===== src/rtl/osc_sequencer_if.sv =====
// rtl/osc_sequencer_if.sv - note table write port shared by the controller and osc_sequencer
interface osc_sequencer_if #(
    parameter int DEPTH     = 16,
    parameter int LEN_WIDTH = 16
);
    logic                     wr_en;
    logic [$clog2(DEPTH)-1:0] wr_addr;
    logic [31:0]              wr_divisor;
    logic [7:0]               wr_duty;
    logic                     wr_waveform;
    logic [LEN_WIDTH-1:0]     wr_length;

    modport master (
        output wr_en, wr_addr, wr_divisor, wr_duty, wr_waveform, wr_length
    );

    modport slave (
        input wr_en, wr_addr, wr_divisor, wr_duty, wr_waveform, wr_length
    );
endinterface


===== src/rtl/osc_sequencer.sv =====
// rtl/osc_sequencer.sv - note table step sequencer driving one audio_oscillator voice
// Optional portamento build: define OSC_SEQ_GLIDE_EN.
module osc_sequencer #(
    parameter int DEPTH       = 16,
    parameter int LEN_WIDTH   = 16,
    parameter int GAP_SAMPLES = 0,
    parameter int GLIDE_SHIFT = 4
) (
    input  logic                     clk,
    input  logic                     reset_n,
    osc_sequencer_if.slave           wr,
    input  logic                     start,
    input  logic                     stop,
    input  logic                     loop_en,
    input  logic [$clog2(DEPTH)-1:0] last_index,
    input  logic                     sample_tick,
    output logic [31:0]              divisor,
    output logic [7:0]               duty,
    output logic                     waveform,
    output logic                     gate,
    output logic                     busy,
    output logic [$clog2(DEPTH)-1:0] step_index,
    output logic                     done
);
    localparam int AW = $clog2(DEPTH);
    localparam int GW = (GAP_SAMPLES > 1) ? $clog2(GAP_SAMPLES) : 1;
    localparam logic [GW-1:0] GAP_LAST = GW'((GAP_SAMPLES > 0) ? GAP_SAMPLES - 1 : 0);

    typedef enum logic [1:0] {
        S_IDLE,
        S_LOAD,
        S_PLAY,
        S_GAP
    } state_t;

    logic [31:0]          tbl_divisor [DEPTH];
    logic [7:0]           tbl_duty    [DEPTH];
    logic                 tbl_waveform[DEPTH];
    logic [LEN_WIDTH-1:0] tbl_length  [DEPTH];

    state_t               state_q,    state_d;
    logic [AW-1:0]        step_q,     step_d;
    logic [31:0]          divisor_q,  divisor_d;
    logic [7:0]           duty_q,     duty_d;
    logic                 wave_q,     wave_d;
    logic                 gate_q,     gate_d;
    logic                 done_q,     done_d;
    logic [LEN_WIDTH-1:0] cnt_q,      cnt_d;
    logic [LEN_WIDTH-1:0] len_q,      len_d;
    logic [GW-1:0]        gap_cnt_q,  gap_cnt_d;
    logic                 advance;
    logic                 seq_end;
    logic                 unused_ok;

`ifdef OSC_SEQ_GLIDE_EN
    logic [31:0]          target_q,   target_d;
    logic signed [32:0]   glide_diff;
    logic signed [32:0]   glide_step;
    logic signed [32:0]   glide_sum;
    logic [31:0]          glide_next;

    always_comb begin
        glide_diff = $signed({1'b0, target_q}) - $signed({1'b0, divisor_q});
        glide_step = glide_diff >>> GLIDE_SHIFT;
        // Shift rounds small differences to zero; force a unit step so the glide always lands.
        if (glide_step == 33'sd0 && glide_diff != 33'sd0) begin
            glide_step = glide_diff[32] ? -33'sd1 : 33'sd1;
        end
        glide_sum  = $signed({1'b0, divisor_q}) + glide_step;
        glide_next = glide_sum[31:0];
    end

    assign unused_ok = glide_sum[32];
`else
    assign unused_ok = ^GLIDE_SHIFT;
`endif

    // Table has no reset; entries are only meaningful once written.
    always_ff @(posedge clk) begin
        if (wr.wr_en) begin
            tbl_divisor[wr.wr_addr]  <= wr.wr_divisor;
            tbl_duty[wr.wr_addr]     <= wr.wr_duty;
            tbl_waveform[wr.wr_addr] <= wr.wr_waveform;
            tbl_length[wr.wr_addr]   <= wr.wr_length;
        end
    end

    always_ff @(posedge clk or negedge reset_n) begin
        if (!reset_n) begin
            state_q   <= S_IDLE;
            step_q    <= '0;
            divisor_q <= '0;
            duty_q    <= '0;
            wave_q    <= 1'b0;
            gate_q    <= 1'b0;
            done_q    <= 1'b0;
            cnt_q     <= '0;
            len_q     <= '0;
            gap_cnt_q <= '0;
`ifdef OSC_SEQ_GLIDE_EN
            target_q  <= '0;
`endif
        end else begin
            state_q   <= state_d;
            step_q    <= step_d;
            divisor_q <= divisor_d;
            duty_q    <= duty_d;
            wave_q    <= wave_d;
            gate_q    <= gate_d;
            done_q    <= done_d;
            cnt_q     <= cnt_d;
            len_q     <= len_d;
            gap_cnt_q <= gap_cnt_d;
`ifdef OSC_SEQ_GLIDE_EN
            target_q  <= target_d;
`endif
        end
    end

    always_comb begin
        state_d   = state_q;
        step_d    = step_q;
        divisor_d = divisor_q;
        duty_d    = duty_q;
        wave_d    = wave_q;
        gate_d    = gate_q;
        done_d    = 1'b0;
        cnt_d     = cnt_q;
        len_d     = len_q;
        gap_cnt_d = gap_cnt_q;
        advance   = 1'b0;
        seq_end   = 1'b0;
`ifdef OSC_SEQ_GLIDE_EN
        target_d  = target_q;
`endif

        case (state_q)
            S_IDLE: begin
                divisor_d = '0;
                gate_d    = 1'b0;
                if (start) begin
                    state_d = S_LOAD;
                    step_d  = '0;
                end
            end

            S_LOAD: begin
                if (tbl_length[step_q] == '0) begin
                    seq_end = 1'b1;
                end else begin
`ifdef OSC_SEQ_GLIDE_EN
                    target_d  = tbl_divisor[step_q];
                    // From silence there is nothing to glide from, so start on pitch.
                    divisor_d = (divisor_q == '0) ? tbl_divisor[step_q] : divisor_q;
`else
                    divisor_d = tbl_divisor[step_q];
`endif
                    duty_d    = tbl_duty[step_q];
                    wave_d    = tbl_waveform[step_q];
                    len_d     = tbl_length[step_q];
                    gate_d    = 1'b1;
                    cnt_d     = '0;
                    state_d   = S_PLAY;
                end
            end

            S_PLAY: begin
                if (sample_tick) begin
`ifdef OSC_SEQ_GLIDE_EN
                    divisor_d = glide_next;
`endif
                    if (cnt_q == len_q - LEN_WIDTH'(1)) begin
                        gate_d = 1'b0;
`ifndef OSC_SEQ_GLIDE_EN
                        divisor_d = '0;
`endif
                        if (GAP_SAMPLES > 0) begin
                            state_d   = S_GAP;
                            gap_cnt_d = '0;
                        end else begin
                            advance = 1'b1;
                        end
                    end else begin
                        cnt_d = cnt_q + LEN_WIDTH'(1);
                    end
                end
            end

            S_GAP: begin
                if (sample_tick) begin
                    if (gap_cnt_q == GAP_LAST) begin
                        advance = 1'b1;
                    end else begin
                        gap_cnt_d = gap_cnt_q + GW'(1);
                    end
                end
            end

            default: state_d = S_IDLE;
        endcase

        // last_index and loop_en are deliberately sampled here, at each advance.
        if (advance) begin
            if (step_q == last_index) begin
                seq_end = 1'b1;
            end else begin
                step_d  = step_q + AW'(1);
                state_d = S_LOAD;
            end
        end

        if (seq_end) begin
            if (loop_en) begin
                step_d  = '0;
                state_d = S_LOAD;
            end else begin
                done_d    = 1'b1;
                state_d   = S_IDLE;
                divisor_d = '0;
                gate_d    = 1'b0;
            end
        end

        if (stop) begin
            state_d   = S_IDLE;
            divisor_d = '0;
            gate_d    = 1'b0;
            done_d    = 1'b0;
        end
    end

    assign divisor    = divisor_q;
    assign duty       = duty_q;
    assign waveform   = wave_q;
    assign gate       = gate_q;
    assign busy       = (state_q != S_IDLE);
    assign step_index = step_q;
    assign done       = done_q;
endmodule

===== src/flat_wrapper.sv =====
// flat-port wrapper written by rule: the top's interface ports become plain ports
module osc_sequencer_flat 
#(
    parameter int DEPTH       = 16,
    parameter int LEN_WIDTH   = 16,
    parameter int GAP_SAMPLES = 0,
    parameter int GLIDE_SHIFT = 4
)
  (clk, reset_n, start, stop, loop_en, last_index, sample_tick, divisor, duty, waveform, gate, busy, step_index, done, wr_wr_en, wr_wr_addr, wr_wr_divisor, wr_wr_duty, wr_wr_waveform, wr_wr_length);
  osc_sequencer_if #(.DEPTH(DEPTH), .LEN_WIDTH(LEN_WIDTH)) wr_i ();
  input  logic clk;
  input  logic reset_n;
  input  logic start;
  input  logic stop;
  input  logic loop_en;
  input  logic [$clog2(DEPTH)-1:0] last_index;
  input  logic sample_tick;
  output logic [31:0] divisor;
  output logic [7:0] duty;
  output logic waveform;
  output logic gate;
  output logic busy;
  output logic [$clog2(DEPTH)-1:0] step_index;
  output logic done;
  input wire logic [$bits(wr_i.wr_en)-1:0] wr_wr_en;
  input wire logic [$bits(wr_i.wr_addr)-1:0] wr_wr_addr;
  input wire logic [$bits(wr_i.wr_divisor)-1:0] wr_wr_divisor;
  input wire logic [$bits(wr_i.wr_duty)-1:0] wr_wr_duty;
  input wire logic [$bits(wr_i.wr_waveform)-1:0] wr_wr_waveform;
  input wire logic [$bits(wr_i.wr_length)-1:0] wr_wr_length;
  assign wr_i.wr_en = wr_wr_en;
  assign wr_i.wr_addr = wr_wr_addr;
  assign wr_i.wr_divisor = wr_wr_divisor;
  assign wr_i.wr_duty = wr_wr_duty;
  assign wr_i.wr_waveform = wr_wr_waveform;
  assign wr_i.wr_length = wr_wr_length;
  osc_sequencer #(.DEPTH(DEPTH), .LEN_WIDTH(LEN_WIDTH), .GAP_SAMPLES(GAP_SAMPLES), .GLIDE_SHIFT(GLIDE_SHIFT)) u_core (.clk(clk), .reset_n(reset_n), .wr(wr_i), .start(start), .stop(stop), .loop_en(loop_en), .last_index(last_index), .sample_tick(sample_tick), .divisor(divisor), .duty(duty), .waveform(waveform), .gate(gate), .busy(busy), .step_index(step_index), .done(done));
endmodule

===== config.mk =====
export PLATFORM = asap7
export DESIGN_NAME = osc_sequencer_flat
export DESIGN_NICKNAME = d
export VERILOG_FILES = /design/src/rtl/osc_sequencer_if.sv /design/src/rtl/osc_sequencer.sv /design/src/flat_wrapper.sv
export SDC_FILE = /design/constraint.sdc
export NUM_CORES = 1
export LEC_CHECK = 0
export BUFFER_PORTS_ARGS = -buffer_cell BUFx2_ASAP7_75t_R
export CAP_MARGIN = 20
export CORE_ASPECT_RATIO = 1.5
export CORE_MARGIN = 0.5
export CORE_UTILIZATION = 43
export CORNER = TC
export CTS_CLUSTER_SIZE = 40
export DETAILED_ROUTE_END_ITERATION = 10
export GPL_ROUTABILITY_DRIVEN = 1
export PLACE_DENSITY = 0.72
export SETUP_SLACK_MARGIN = 2.0
export SLEW_MARGIN = 20
export SYNTH_ARGS = -nofsm -noshare
export SYNTH_HDL_FRONTEND = slang
export SYNTH_SLANG_ARGS = --single-unit

===== constraint.sdc =====
# times in ps, capacitances in fF
create_clock -name clk -period 605 [get_ports clk]
set_input_delay 60.5 -clock clk [delete_from_list [all_inputs] [get_ports clk]]
set_output_delay 60.5 -clock clk [all_outputs]
set_load 0.5 [all_outputs]

==> results, run 1 <==
- In the final timing run, aggregate negative setup slack is -18.86 ps.
- With fillers left out, the area of the finished cells amounts to roughly 700 µm².
- Counting flops with an async set or reset pin after synthesis yields a share of 8.157%.
- The clock drives approximately 990 sinks.
- The peak per-stage delay on the critical path is between 80 and 90 ps.
- The number of endpoints with negative hold slack in the final report was 0.
- Counting along the longest clock path gives a buffer depth of 3.
- The critical path in this run is classified as reg -> reg.
- The flow ran to the end, but the final reports show violations.
- Across all setup checks in the final design, the least slack found is -3.344 ps.
- Compared with the post-synthesis result, the final layout area differs by 4.649%.
- The peak clock frequency supported by timing is between 1500 and 2000 MHz.
- The first-pass GRT wire length is ~24,000 µm.
- The final routed DRC violation total is 0.
- The antenna diode count is 0.
- The synthesized design spends more area on one cell type than any other, namely DFFHQNx1_ASAP7_75t_R.
- The worst hold path belongs to the class in -> reg.
- After synthesis, the largest area contributor takes up 39.04% of total cell area.
- The core box area is about 1600 µm².
- Sorting the synthesized cells by area gives the leading types as DFFHQNx1_ASAP7_75t_R, AO21x1_ASAP7_75t_R, NOR2x1_ASAP7_75t_R.
- The largest fanout on the critical path is 82.
- 120 I/O pins were placed.
- The combined global-route utilization of all metal layers is ~11%.
- The proportion of power drawn by combinational gates is between 20% and 30%.
- In the final layout, the share of cells above drive strength 1 is between 20% and 30%.
- The post-synthesis instance total is 5,390.
- The design internal power is ~4.6 mW.
- The number of max-slew violations in the final report is 0.
- Power spread over the standard cell area amounts to between 8000 and 9000 nW/µm².
- The final wirelength is roughly 16,000 µm.
- Measured against its own limit, the worst slew margin works out to 21.52%.
- The most used flip-flop cell after synthesis is DFFHQNx1_ASAP7_75t_R.
- The number of nets still failing antenna checks after routing is 0.
- The total half-perimeter wirelength after legalization and detailed placement is 9473 µm.
- The area enclosed by the die boundary is about 1700 µm².
- The clock tree from TritonCTS is built.
- STA classifies the critical path startpoint as a register.
- The area of the multi-input gates is 330.6 µm².
- Sequential cells account for 48.4% of the total power.
- The initial utilization of the core area, before any placement, comes to a little over two fifths.
- After detailed routing, the number of vias per cell comes to 8.100.
- For the final database, setup skew stands at around 11 ps.
- The clock-pin transition on the worst setup and hold timing paths is 22 ps.
- Synthesis inferred about 990 register bits.
- The per-instance average area after synthesis is approximately 0.13 µm².
- Sorting the synthesized cells by how often they occur yields AO21x1_ASAP7_75t_R, DFFHQNx1_ASAP7_75t_R, NOR2x1_ASAP7_75t_R.
- The total clock buffers created by CTS is 50.
- The cell at the root of the clock tree is BUFx16f_ASAP7_75t_R.
- STA classifies the critical path endpoint as a register.
- The detailed router placed 46,700 vias in this run.
- The clock period minus final worst setup slack is 608.3 ps.
- The slew at the pin closest to its max-slew limit is 251.1 ps.
- The synthesized netlist occupies a cell area of just under 700 µm².
- The cell with the largest stage delay on the worst path is DFFASRHQNx1_ASAP7_75t_R.
- In this design, the largest share of critical-path delay is due to compound AO/OA/AOI/OAI gates.
- The sequential fraction of the synthesis area is between 40% and 50%.
- The data required time at the worst endpoint is roughly 670 ps.
- Max-cap violations in this run came to 0.
- The port buffer count is between 100 and 150.
- The final reports fail on negative setup slack.
- The largest vdd supply drop is about 4700 µV.
- The remaining global-route overflow is 0.
- The instance area after placement is 679.6 µm².
- Of the total power, the share spent switching nets is between 20% and 30%.
- Setup repair after global routing left no endpoint under its margin.
- The die is roughly 33 µm wide.
- The via count of the first global-routing pass is 41,300.
- For this run, the post-layout net count is ~5,300.
- The maximum level of the CTS H-tree is 2.
- The clock latency on the worst-skew pair is 96 ps.
- For this run, the number of Yosys warnings is 1.
- After synthesis, the netlist uses 43 different library cells.
- The number of design-rule violations left by the first detailed-router iteration is around 1,200.
- The count of buffer and inverter cells on the critical path is 2.
- Counting stages on the worst path, the most repeated cell is OA211x2_ASAP7_75t_R.
- The count of filler cells inserted in the layout is roughly 7,600.
- The detail-routed net length per standard cell is approximately 2.8 µm.
- The part of the power in the clock network is roughly a quarter.
- The global placement routability congestion is ~0.59.
- The leakage dissipation is just under 600 nW.
- The floorplan has between 150 and 200 rows.
- Setup violations remaining at the end of the flow were counted as 10.
- The post-route core utilization is a little under half.
- In the finished design, the share of the clock period the worst path needs comes to 100.6%.
- The switching component of the power is ~1.7 mW.
- The detailed-routing iteration count for the pre-antenna-repair pass is 4.
- The area taken by flip-flops and latches is between 200 and 300 µm².
- For the worst setup path, the data arrival time is slightly below 700 ps.
- In this run the vertical extent of the chip is 49.75 µm.
- Entering global routing, the biggest net connects roughly 190 pins.
- By instance count, the leading cell after synthesis is AO21x1_ASAP7_75t_R.
- The signal on the critical path passes through BUFx24, OA211x2, OR3x1, OA211x2, AO21x1, OR5x1, NOR2x1, BUFx6f, OA211x2, OA21x2.
sequential cells by signal, summed over array words and instances (netlist names):
signal               cells
u_core.cnt_q            16
u_core.divisor          32
u_core.done              1
u_core.duty              8
u_core.gate              1
u_core.len_q            16
u_core.state_q           2
u_core.step_index        4
u_core.tbl_divisor     512
u_core.tbl_duty        128
u_core.tbl_length      256
u_core.tbl_waveform     16
u_core.waveform          1
through the flow:
| step | setup WS, ps | power, mW | hold slack (ps) | instances |
|---|---|---|---|---|
| floorplan | 138.7 | 4.465 | 39.34 | 5470 |
| global placement | 25.81 | 4.627 | 64.65 | 5628 |
| detailed placement | 19.08 | 4.647 | 64.67 | 5628 |
| CTS | 10.92 | 6.252 | 0.07386 | 5755 |
| global route | 3.794 | 6.410 | 3.035 | 5765 |
| finish | -3.344 | 6.255 | 10.06 | 5765 |
metal layers:
metal,up-vias,wire length (µm),share of wire (%),global-route usage (%)
M7,-,0,0,0
M6,0,0,0,0
M5,0,356,2.2,1.773
M4,243,1499,9.3,1.559
M3,2652,8738,54,25.97
M2,26110,5596,35,25.17
M1,17690,-,-,-
layout make-up:
class                      count  share of cell area [%]
tie                           81                  0.4970
multi-input combinational   3512                   46.38
clock buffer                  77                   3.571
tap                          451                   1.845
clock inverter                17                  0.4172
inverter                     396                   2.450
sequential                   993                   41.61
timing repair buffer         238                   3.229
path summary, 6_finish.rpt:
check	from	to	slack, ps	cells past startpoint
setup / recovery	u_core.step_index[0]	u_core.divisor[24]	-3	10
hold / removal	wr_wr_divisor[23]	u_core.tbl_divisor[13][23]	10	2
setup reg to reg	u_core.step_index[0]	u_core.divisor[24]	-3	10
hold reg to reg	u_core.tbl_waveform[6]	u_core.tbl_waveform[6]	65	2
max in group asynchronous	reset_n	u_core.len_q[5]	457	5
min in group asynchronous	reset_n	u_core.divisor[25]	22	4
cells by family after synthesis:
| logic type | Yosys count | synth area share, % |
|---|---|---|
| compound gates | 1766 | 25.65 |
| simple gates | 1719 | 22.25 |
| other cells | 1 | 0.006421 |
| flops | 993 | 43.55 |
| buf+inv | 885 | 7.932 |
| xor+xnor | 26 | 0.6121 |
what timing repair did:
action | CTS | global route
endpoints found under the hold margin | 304 | 0
setup buffers | 0 | 5
endpoints found under the setup margin | 0 | 43
gates resized for setup | 0 | 2
hold buffers | 33 | 0
placed cells by master (no fill, tap or decap), drive strengths merged, types with 4 or more instances in the layout:
cell,Yosys,routed
OA21,119,119
OA22,5,5
AND3,190,190
XOR2,4,4
CKINVDC,0,6
AO22,23,23
AND2,176,176
AOI21,42,42
INV,396,407
AO21,1114,1114
OA211,360,361
BUF,489,315
TIEHI,1,81
AOI22,23,23
OR2,31,31
NAND2,355,355
XNOR2,22,22
OR5,6,6
OR4,21,21
OA31,13,13
NOR2,798,798
DFFASRHQN,81,81
AO32,34,34
OR3,124,124
DFFHQN,912,912
OAI21,25,25
AND4,11,11
power groups by stage:
stage / clock network (mW) / logic [mW] / registers (mW)
floorplan: 0 / 1.43 / 3.03
global placement: 0 / 1.54 / 3.08
detailed placement: 0 / 1.56 / 3.09
CTS: 1.65 / 1.57 / 3.03
global route: 1.70 / 1.66 / 3.05
finish: 1.65 / 1.58 / 3.03
Power figures use the tool's default switching activity.
==> run 2: changes to the inputs <==
--- a/config.mk
+++ b/config.mk
@@ -11,6 +11,7 @@
 export CORE_MARGIN = 0.5
 export CORE_UTILIZATION = 43
 export CORNER = TC
+export CTS_BUF_LIST = BUFx8_ASAP7_75t_R
 export CTS_CLUSTER_SIZE = 40
 export DETAILED_ROUTE_END_ITERATION = 10
 export GPL_ROUTABILITY_DRIVEN = 1
==> results, run 2 (same netlist as run 1, synthesis figures left out) <==
- The run finished, with violations left.
- The final reports fail on negative setup slack.
- The first TritonRoute pass finished after 4 iterations.
- The startpoint identified for the worst register-to-register timing path is u_core.step_index[0].
- After detailed placement, the design holds a cell count of 5,628.
- Global routing finished with a remaining overflow of 0.
- The peak clock frequency supported by timing is roughly 1700 MHz.
- Across all register-to-register paths, the minimum setup slack is -0.8 ps.
- The final net count is 5,435.
- The register name with the most flops is u_core.tbl_divisor.
- The data required time at the worst endpoint is roughly 700 ps.
- The max-cap check violation count is 0.
- The port buffer count is approximately 120.
- Dividing the final minimum period by the clock period gives 100.1%.
- The clock tree from TritonCTS is built.
- At the later pin of the worst-skew pair, clock insertion delay measures 106 ps.
- The longest clock path from root to sink contains 3 buffers.
- The post-route setup TNS is -1.159 ps.
- The via count normalized by instance count is 8.008.
- The core box area is 1577 µm².
- The worst setup path is of the reg -> reg kind.
- The slew at the pin closest to its max-slew limit is roughly 250 ps.
- The detail-routed net length per standard cell is ~2.8 µm.
- The combined global-route utilization of all metal layers is 11.47%.
- The clock-pin transition on the worst setup and hold timing paths is approximately 18 ps.
- The worst register-to-register path ends at u_core.divisor[3].
- Measured in cells, the most critical reg-to-reg path has a length of 11.
- In this run the static leakage power is about 570 nW.
- The tightest min-delay check is of the in -> async type.
- The flip-flop count of the largest register after layout is between 500 and 600.
- The headroom to the max-slew limit is a little under a quarter.
- Counting every sink on the clock net gives 993.
- The floorplan step defined a die boundary enclosing approximately 1700 µm².
- Setup violations remaining at the end of the flow were counted as 2.
- The worst setup path is captured at a register.
- In this run the power density over the cells is between 8000 and 9000 nW/µm².
- Once routing completed, OpenROAD measured the worst setup slack at -0.8316 ps.
- The total power consumption of the routed design is between 6 and 7 mW.
- The routed design has ~16,000 µm of wire.
- between 100 and 150 I/O pins were placed.
- The arrival time of data at the critical path endpoint is between 600 and 700 ps.
- The H-tree was split into 3 levels.
- The instance area after placement is between 600 and 700 µm².
- 0 antenna diodes ended up in the layout.
- The total half-perimeter wirelength after legalization and detailed placement is 9473 µm.
- The clock period minus final worst setup slack is about 600 ps.
- The die is roughly 33 µm wide.
- The number of endpoints with negative hold slack in the final report is 0.
- The first global-routing pass estimated ~24,000 µm of wire.
- Once the floorplan was initialized, standard cells occupied a little over two fifths of the core.
- Entering global routing, the biggest net connects ~190 pins.
- Along the worst path, the maximum fanout reaches 48.
- The number of max-slew violations in the final report is 0.
- Setup repair after global routing left no endpoint under its margin.
- Counting the buffers created by CTS gives 107.
- Once detail routing completed, the nets flagged for antenna violations numbered 0.
- The startpoint type of the worst setup path is a register.
- The floorplan has 180 rows.
- After detailed routing, the number of remaining DRC violations is 0.
- The fraction of final layout cells sized beyond drive strength 1 is 21.10%.
- The root buffer cell chosen for the clock tree is BUFx8_ASAP7_75t_R.
- The largest registers in the layout are u_core.tbl_divisor (512), u_core.tbl_length (256), u_core.tbl_duty (128).
- The signed area change from the synthesized netlist to the final layout is 4.632%.
- The post-route standard cell area excluding fillers is 712.8 µm².
- The most common cell after layout, fill and taps aside is AO21x1_ASAP7_75t_R.
- The total number of vias is ~47,000.
- The global placement routability congestion is roughly 0.6.
- Leaving out fill and tap cells, the most frequent cells in the layout are AO21x1_ASAP7_75t_R, DFFHQNx1_ASAP7_75t_R, NOR2x1_ASAP7_75t_R.
- The number of design-rule violations left by the first detailed-router iteration is between 1,000 and 1,500.
- The height of the die is 49.75 µm.
- The post-route core utilization is a little under half.
- Clock skew on the completed layout was measured at between 10 and 15 ps.
- The largest vdd supply drop is 2840 µV.
- The finished layout holds approximately 5,900 standard cells, fillers aside.
- The via count of the first global-routing pass came to 41,940.
-- run 2: cell count changes in the layout (fill, tap and decap cells not counted), moves of 2 or more --
cell / delta
BUFx8_ASAP7_75t_R: +122
CKINVDCx5p33_ASAP7_75t_R: -3
BUFx4f_ASAP7_75t_R: -14
INVx5_ASAP7_75t_R: -4
CKINVDCx6p67_ASAP7_75t_R: +2
INVx2_ASAP7_75t_R: +3
BUFx24_ASAP7_75t_R: -47
INVx1_ASAP7_75t_R: +51
BUFx2_ASAP7_75t_R: +28
CKINVDCx12_ASAP7_75t_R: -2
BUFx16f_ASAP7_75t_R: -3
BUFx10_ASAP7_75t_R: -5
-- run 2: area by class of cell --
type,instances,area (µm²)
Fill cell,7632,864.5
Tie cell,81,3.543
Sequential cell,993,296.6
Clock buffer,124,21.70
Inverter,396,17.47
Clock inverter,63,3.645
Timing Repair Buffer,272,26.00
Tap cell,451,13.15
Multi-Input combinational cell,3512,330.6
-- run 2: how the worst max path moves through the flow --
| stage | cells after the start | slack (ps) | start | end |
|---|---|---|---|---|
| 2_1_floorplan | 13 | 139 | u_core.step_index[0] | u_core.len_q[10] |
| 3_3_place_gp | 10 | 26 | u_core.step_index[2] | u_core.duty[7] |
| 3_5_place_dp | 10 | 19 | u_core.step_index[2] | u_core.duty[7] |
| 4_1_cts | 10 | 13 | u_core.step_index[2] | u_core.duty[7] |
| 5_1_grt | 10 | 7 | u_core.step_index[0] | u_core.divisor[18] |
| 6_report | 11 | -0.8 | u_core.step_index[0] | u_core.divisor[3] |
-- run 2: where the power goes --
| group | switching [mW] | internal (mW) |
|---|---|---|
| clock network | 0.685 | 0.714 |
| logic | 0.634 | 0.953 |
| registers | 0.361 | 2.67 |
-- run 2: metal layers --
layer / up-vias / wire length [µm] / part of all wire, % / track usage (%)
M1: 17910 / - / - / -
M2: 26200 / 5626 / 34 / 25.40
M3: 2771 / 8756 / 54 / 26.00
M4: 299 / 1566 / 9.6 / 1.576
M5: 2 / 394 / 2.4 / 2.242
M6: 0 / 4 / 0.024 / 0
M7: - / 0 / 0 / 0
-- run 2: worst max-delay path: stages, from the launching register on --
cell,delay [ps]
DFFASRHQNx1_ASAP7_75t_R,88
INVx5_ASAP7_75t_R,45
BUFx3_ASAP7_75t_R,44
AO21x1_ASAP7_75t_R,23
AOI22x1_ASAP7_75t_R,12
AND3x1_ASAP7_75t_R,28
OR4x1_ASAP7_75t_R,44
OR5x1_ASAP7_75t_R,69
OR5x2_ASAP7_75t_R,79
BUFx4f_ASAP7_75t_R,40
AO32x1_ASAP7_75t_R,44
OA21x2_ASAP7_75t_R,25
-- run 2: metrics by stage --
| stage | hold WS, ps | setup slack [ps] |
|---|---|---|
| floorplan | 39.34 | 138.7 |
| global placement | 64.65 | 25.81 |
| detailed placement | 64.67 | 19.08 |
| CTS | 1.206 | 13.13 |
| global route | 2.429 | 7.285 |
| finish | 9.402 | -0.8316 |
-- run 2: what timing repair did --
item	CTS	global route
resized for setup	0	2
endpoints found under the setup margin	0	37
hold buffers	65	0
setup buffers	0	5
endpoints found under the hold margin	845	0
==> run 3: changes to the inputs <==
--- a/config.mk
+++ b/config.mk
@@ -11,7 +11,7 @@
 export CORE_MARGIN = 0.5
 export CORE_UTILIZATION = 43
 export CORNER = TC
-export CTS_BUF_LIST = BUFx8_ASAP7_75t_R
+export CTS_BUF_LIST = BUFx4_ASAP7_75t_R BUFx8_ASAP7_75t_R
 export CTS_CLUSTER_SIZE = 40
 export DETAILED_ROUTE_END_ITERATION = 10
 export GPL_ROUTABILITY_DRIVEN = 1
==> results, run 3 (same netlist as run 1, synthesis figures left out) <==
- In this run the power density over the cells is ~8600 nW/µm².
- The height of the die is around 50 µm.
- The multi-input combinational cells in the finished layout cover a total of around 330 µm².
- The number of instances in the placed design is 5,628.
- STA classifies the critical path startpoint as a register.
- The post-route core utilization is 45.37%.
- Clock tree synthesis selected as its root buffer the cell BUFx8_ASAP7_75t_R.
- The post-route setup TNS is -8.320 ps.
- Buffers placed on the I/O ports in this run total 119.
- Setup repair after global routing left no endpoint under its margin.
- The worst hold path belongs to the class in -> async.
- The leakage dissipation is a little under 600 nW.
- The data required time at the worst endpoint is roughly 700 ps.
- Measured against its own limit, the worst slew margin works out to between 15 and 20%.
- In the final layout, flip-flops and latches occupy around 300 µm².
- The final worst-path cycle share is 100.3%.
- The post-route standard cell area excluding fillers is 715.6 µm².
- The number of max-slew violations in the final report is 0.
- The library cells used most frequently in the layout, excluding fill and tap cells, are AO21x1_ASAP7_75t_R, DFFHQNx1_ASAP7_75t_R, NOR2x1_ASAP7_75t_R.
- At the later pin of the worst-skew pair, clock insertion delay measures ~110 ps.
- The internal portion of the total power is about 4.5 mW.
- The first-pass GRT wire length is about 24,000 µm.
- Across all setup checks in the final design, the least slack found is -1.962 ps.
- STA puts the critical path data arrival time at about 700 ps.
- Overall power consumption after layout is estimated at about 6 mW.
- The number of rows created at floorplan is between 150 and 200.
- Before CTS, the worst setup slack after placement is around 19 ps.
- The width of the die is 33.50 µm.
- Along the worst path, the maximum fanout reaches 48.
- The slew at the pin closest to its max-slew limit is approximately 270 ps.
- Hold is met by roughly 11 ps.
- In this run the power spent charging and discharging nets is around 1.7 mW.
- The antenna diode count is 0.
- Derived from the worst setup path, the maximum achievable clock frequency is 1648 MHz.
- The initial core utilization is between 40% and 50%.
- The register with the most flip-flops in the layout has about 500 of them.
- The detailed-routing iteration count for the pre-antenna-repair pass is 7.
- The clock-pin transition on the worst setup and hold timing paths is between 15 and 20 ps.
- Clock tree synthesis found a total of roughly 1,000 sinks.
- The maximum root-to-sink buffer count is 3.
- VDD sags by at most 2994 µV.
- After floorplanning, the core was sized to cover between 1500 and 2000 µm².
- Entering global routing, the biggest net connects 185 pins.
- The maximum level of the CTS H-tree is 3.
- The relative contribution of sequential cells to total power is between 40% and 50%.
- Of the total power, the share spent switching nets is between 20% and 30%.
- The most common cell after layout, fill and taps aside is AO21x1_ASAP7_75t_R.
- The proportion of power drawn by combinational gates is 25.8%.
- The part of the power in the clock network is 24.8%.
- The via count normalized by instance count is around 8.
- For this block, the initial DRC count from the detailed router was between 1,000 and 1,500.
- The wire-length estimate of the detail-placed layout is around 9500 µm.
- The detail-routed net length per standard cell is ~2.8 µm.
- The total setup violations reported at the end of the flow is 10.
- During I/O placement, the number of pins put on the boundary was 120.
- The floorplan step defined a die boundary enclosing around 1700 µm².
- In the final layout, the share of cells above drive strength 1 is 22.02%.
- After the last flow step, the layout net total stands at ~5,400.
- From synthesis to final layout, the design area changed by 5.055%.
- STA classifies the critical path endpoint as a register.
- For this run the aggregate overflow at the end of global routing stands at 0.
- Across the run, the number of max-cap violations was 0.
- Counting the fill cells in the layout gives 7,629.
- The global placement routability congestion is ~0.6.
- The number of nets still failing antenna checks after routing is 0.
- The total number of vias is about 47,000.
- The total clock buffers created by CTS is 107.
- The count of placed standard cells in the final layout, fillers left out is roughly 6,000.
- The flow ran to the end, but the final reports show violations.
- The final routed DRC violation total is 0.
- The largest registers in the layout are u_core.tbl_divisor (512), u_core.tbl_length (256), u_core.tbl_duty (128).
- After detailed routing, the total wire length is around 16,000 µm.
- For the finished layout, the period the worst path requires is 607.0 ps.
- Across the routed clock network, the largest skew measured is ~9.6 ps.
- TritonCTS built the clock tree.
- The instance area after placement is slightly below 700 µm².
- The final reports fail on negative setup slack.
- The worst setup path is of the reg -> reg kind.
- Global routing used a little under an eighth of the available tracks.
- The via count of the first global-routing pass is roughly 42,000.
- Counting flops per register, the top entry is u_core.tbl_divisor.
- The number of endpoints with negative hold slack in the final report is 0.
run 3: cell types whose count changed in the layout (fill, tap and decap cells not counted), sizes merged:
cell  change
INV      -51
BUF      +50
run 3: power by group through the flow:
| stage | Combinational (mW) | Sequential (mW) | Clock [mW] |
|---|---|---|---|
| floorplan | 1.43 | 3.03 | 0 |
| global placement | 1.54 | 3.08 | 0 |
| detailed placement | 1.56 | 3.09 | 0 |
| CTS | 1.58 | 3.03 | 1.53 |
| global route | 1.66 | 3.06 | 1.59 |
| finish | 1.59 | 3.03 | 1.53 |
run 3: final timing paths:
| check | startpoint | to | slack [ps] | cells past startpoint |
|---|---|---|---|---|
| max in group asynchronous | reset_n | u_core.cnt_q[6] | 500 | 6 |
| worst min register to register | u_core.tbl_waveform[6] | u_core.tbl_waveform[6] | 65 | 2 |
| worst min-delay path | reset_n | u_core.divisor[13] | 11 | 4 |
| worst max register to register | u_core.step_index[0] | u_core.divisor[3] | -2 | 11 |
| worst max-delay path | u_core.step_index[0] | u_core.divisor[3] | -2 | 11 |
| min in group clk | sample_tick | u_core.cnt_q[2] | 15 | 4 |
run 3: final cells by class:
type / instances / share of cell area [%]
multi-input combinational: 3512 / 46.20
sequential: 993 / 41.45
clock buffer: 175 / 3.759
timing repair buffer: 271 / 3.620
inverter: 396 / 2.441
tap: 451 / 1.838
tie: 81 / 0.4951
clock inverter: 12 / 0.1976
run 3: repair_timing:
item,in CTS,in global routing
hold buffers,65,0
setup buffers,0,4
resized for setup,0,2
endpoints found under the hold margin,845,0
setup endpoints to repair,0,38
run 3: per-layer routing:
metal  GRT usage, %  vias up  routed length, µm
M1                -    17910                  -
M2            25.42    26310               5669
M3            25.99     2778               8723
M4            1.589      295               1550
M5            2.233        0                386
M6                0        0                  0
M7                0        -                  0
run 3: worst max-delay path, stage by stage (launching register included):
cell and delay, ps:
DFFASRHQNx1_ASAP7_75t_R 88, INVx5_ASAP7_75t_R 44, BUFx3_ASAP7_75t_R 45, AO21x1_ASAP7_75t_R 23
AOI22x1_ASAP7_75t_R 12, AND3x1_ASAP7_75t_R 28, OR4x1_ASAP7_75t_R 45, OR5x1_ASAP7_75t_R 68
OR5x2_ASAP7_75t_R 78, BUFx4f_ASAP7_75t_R 39, AO32x1_ASAP7_75t_R 43, OA21x2_ASAP7_75t_R 25
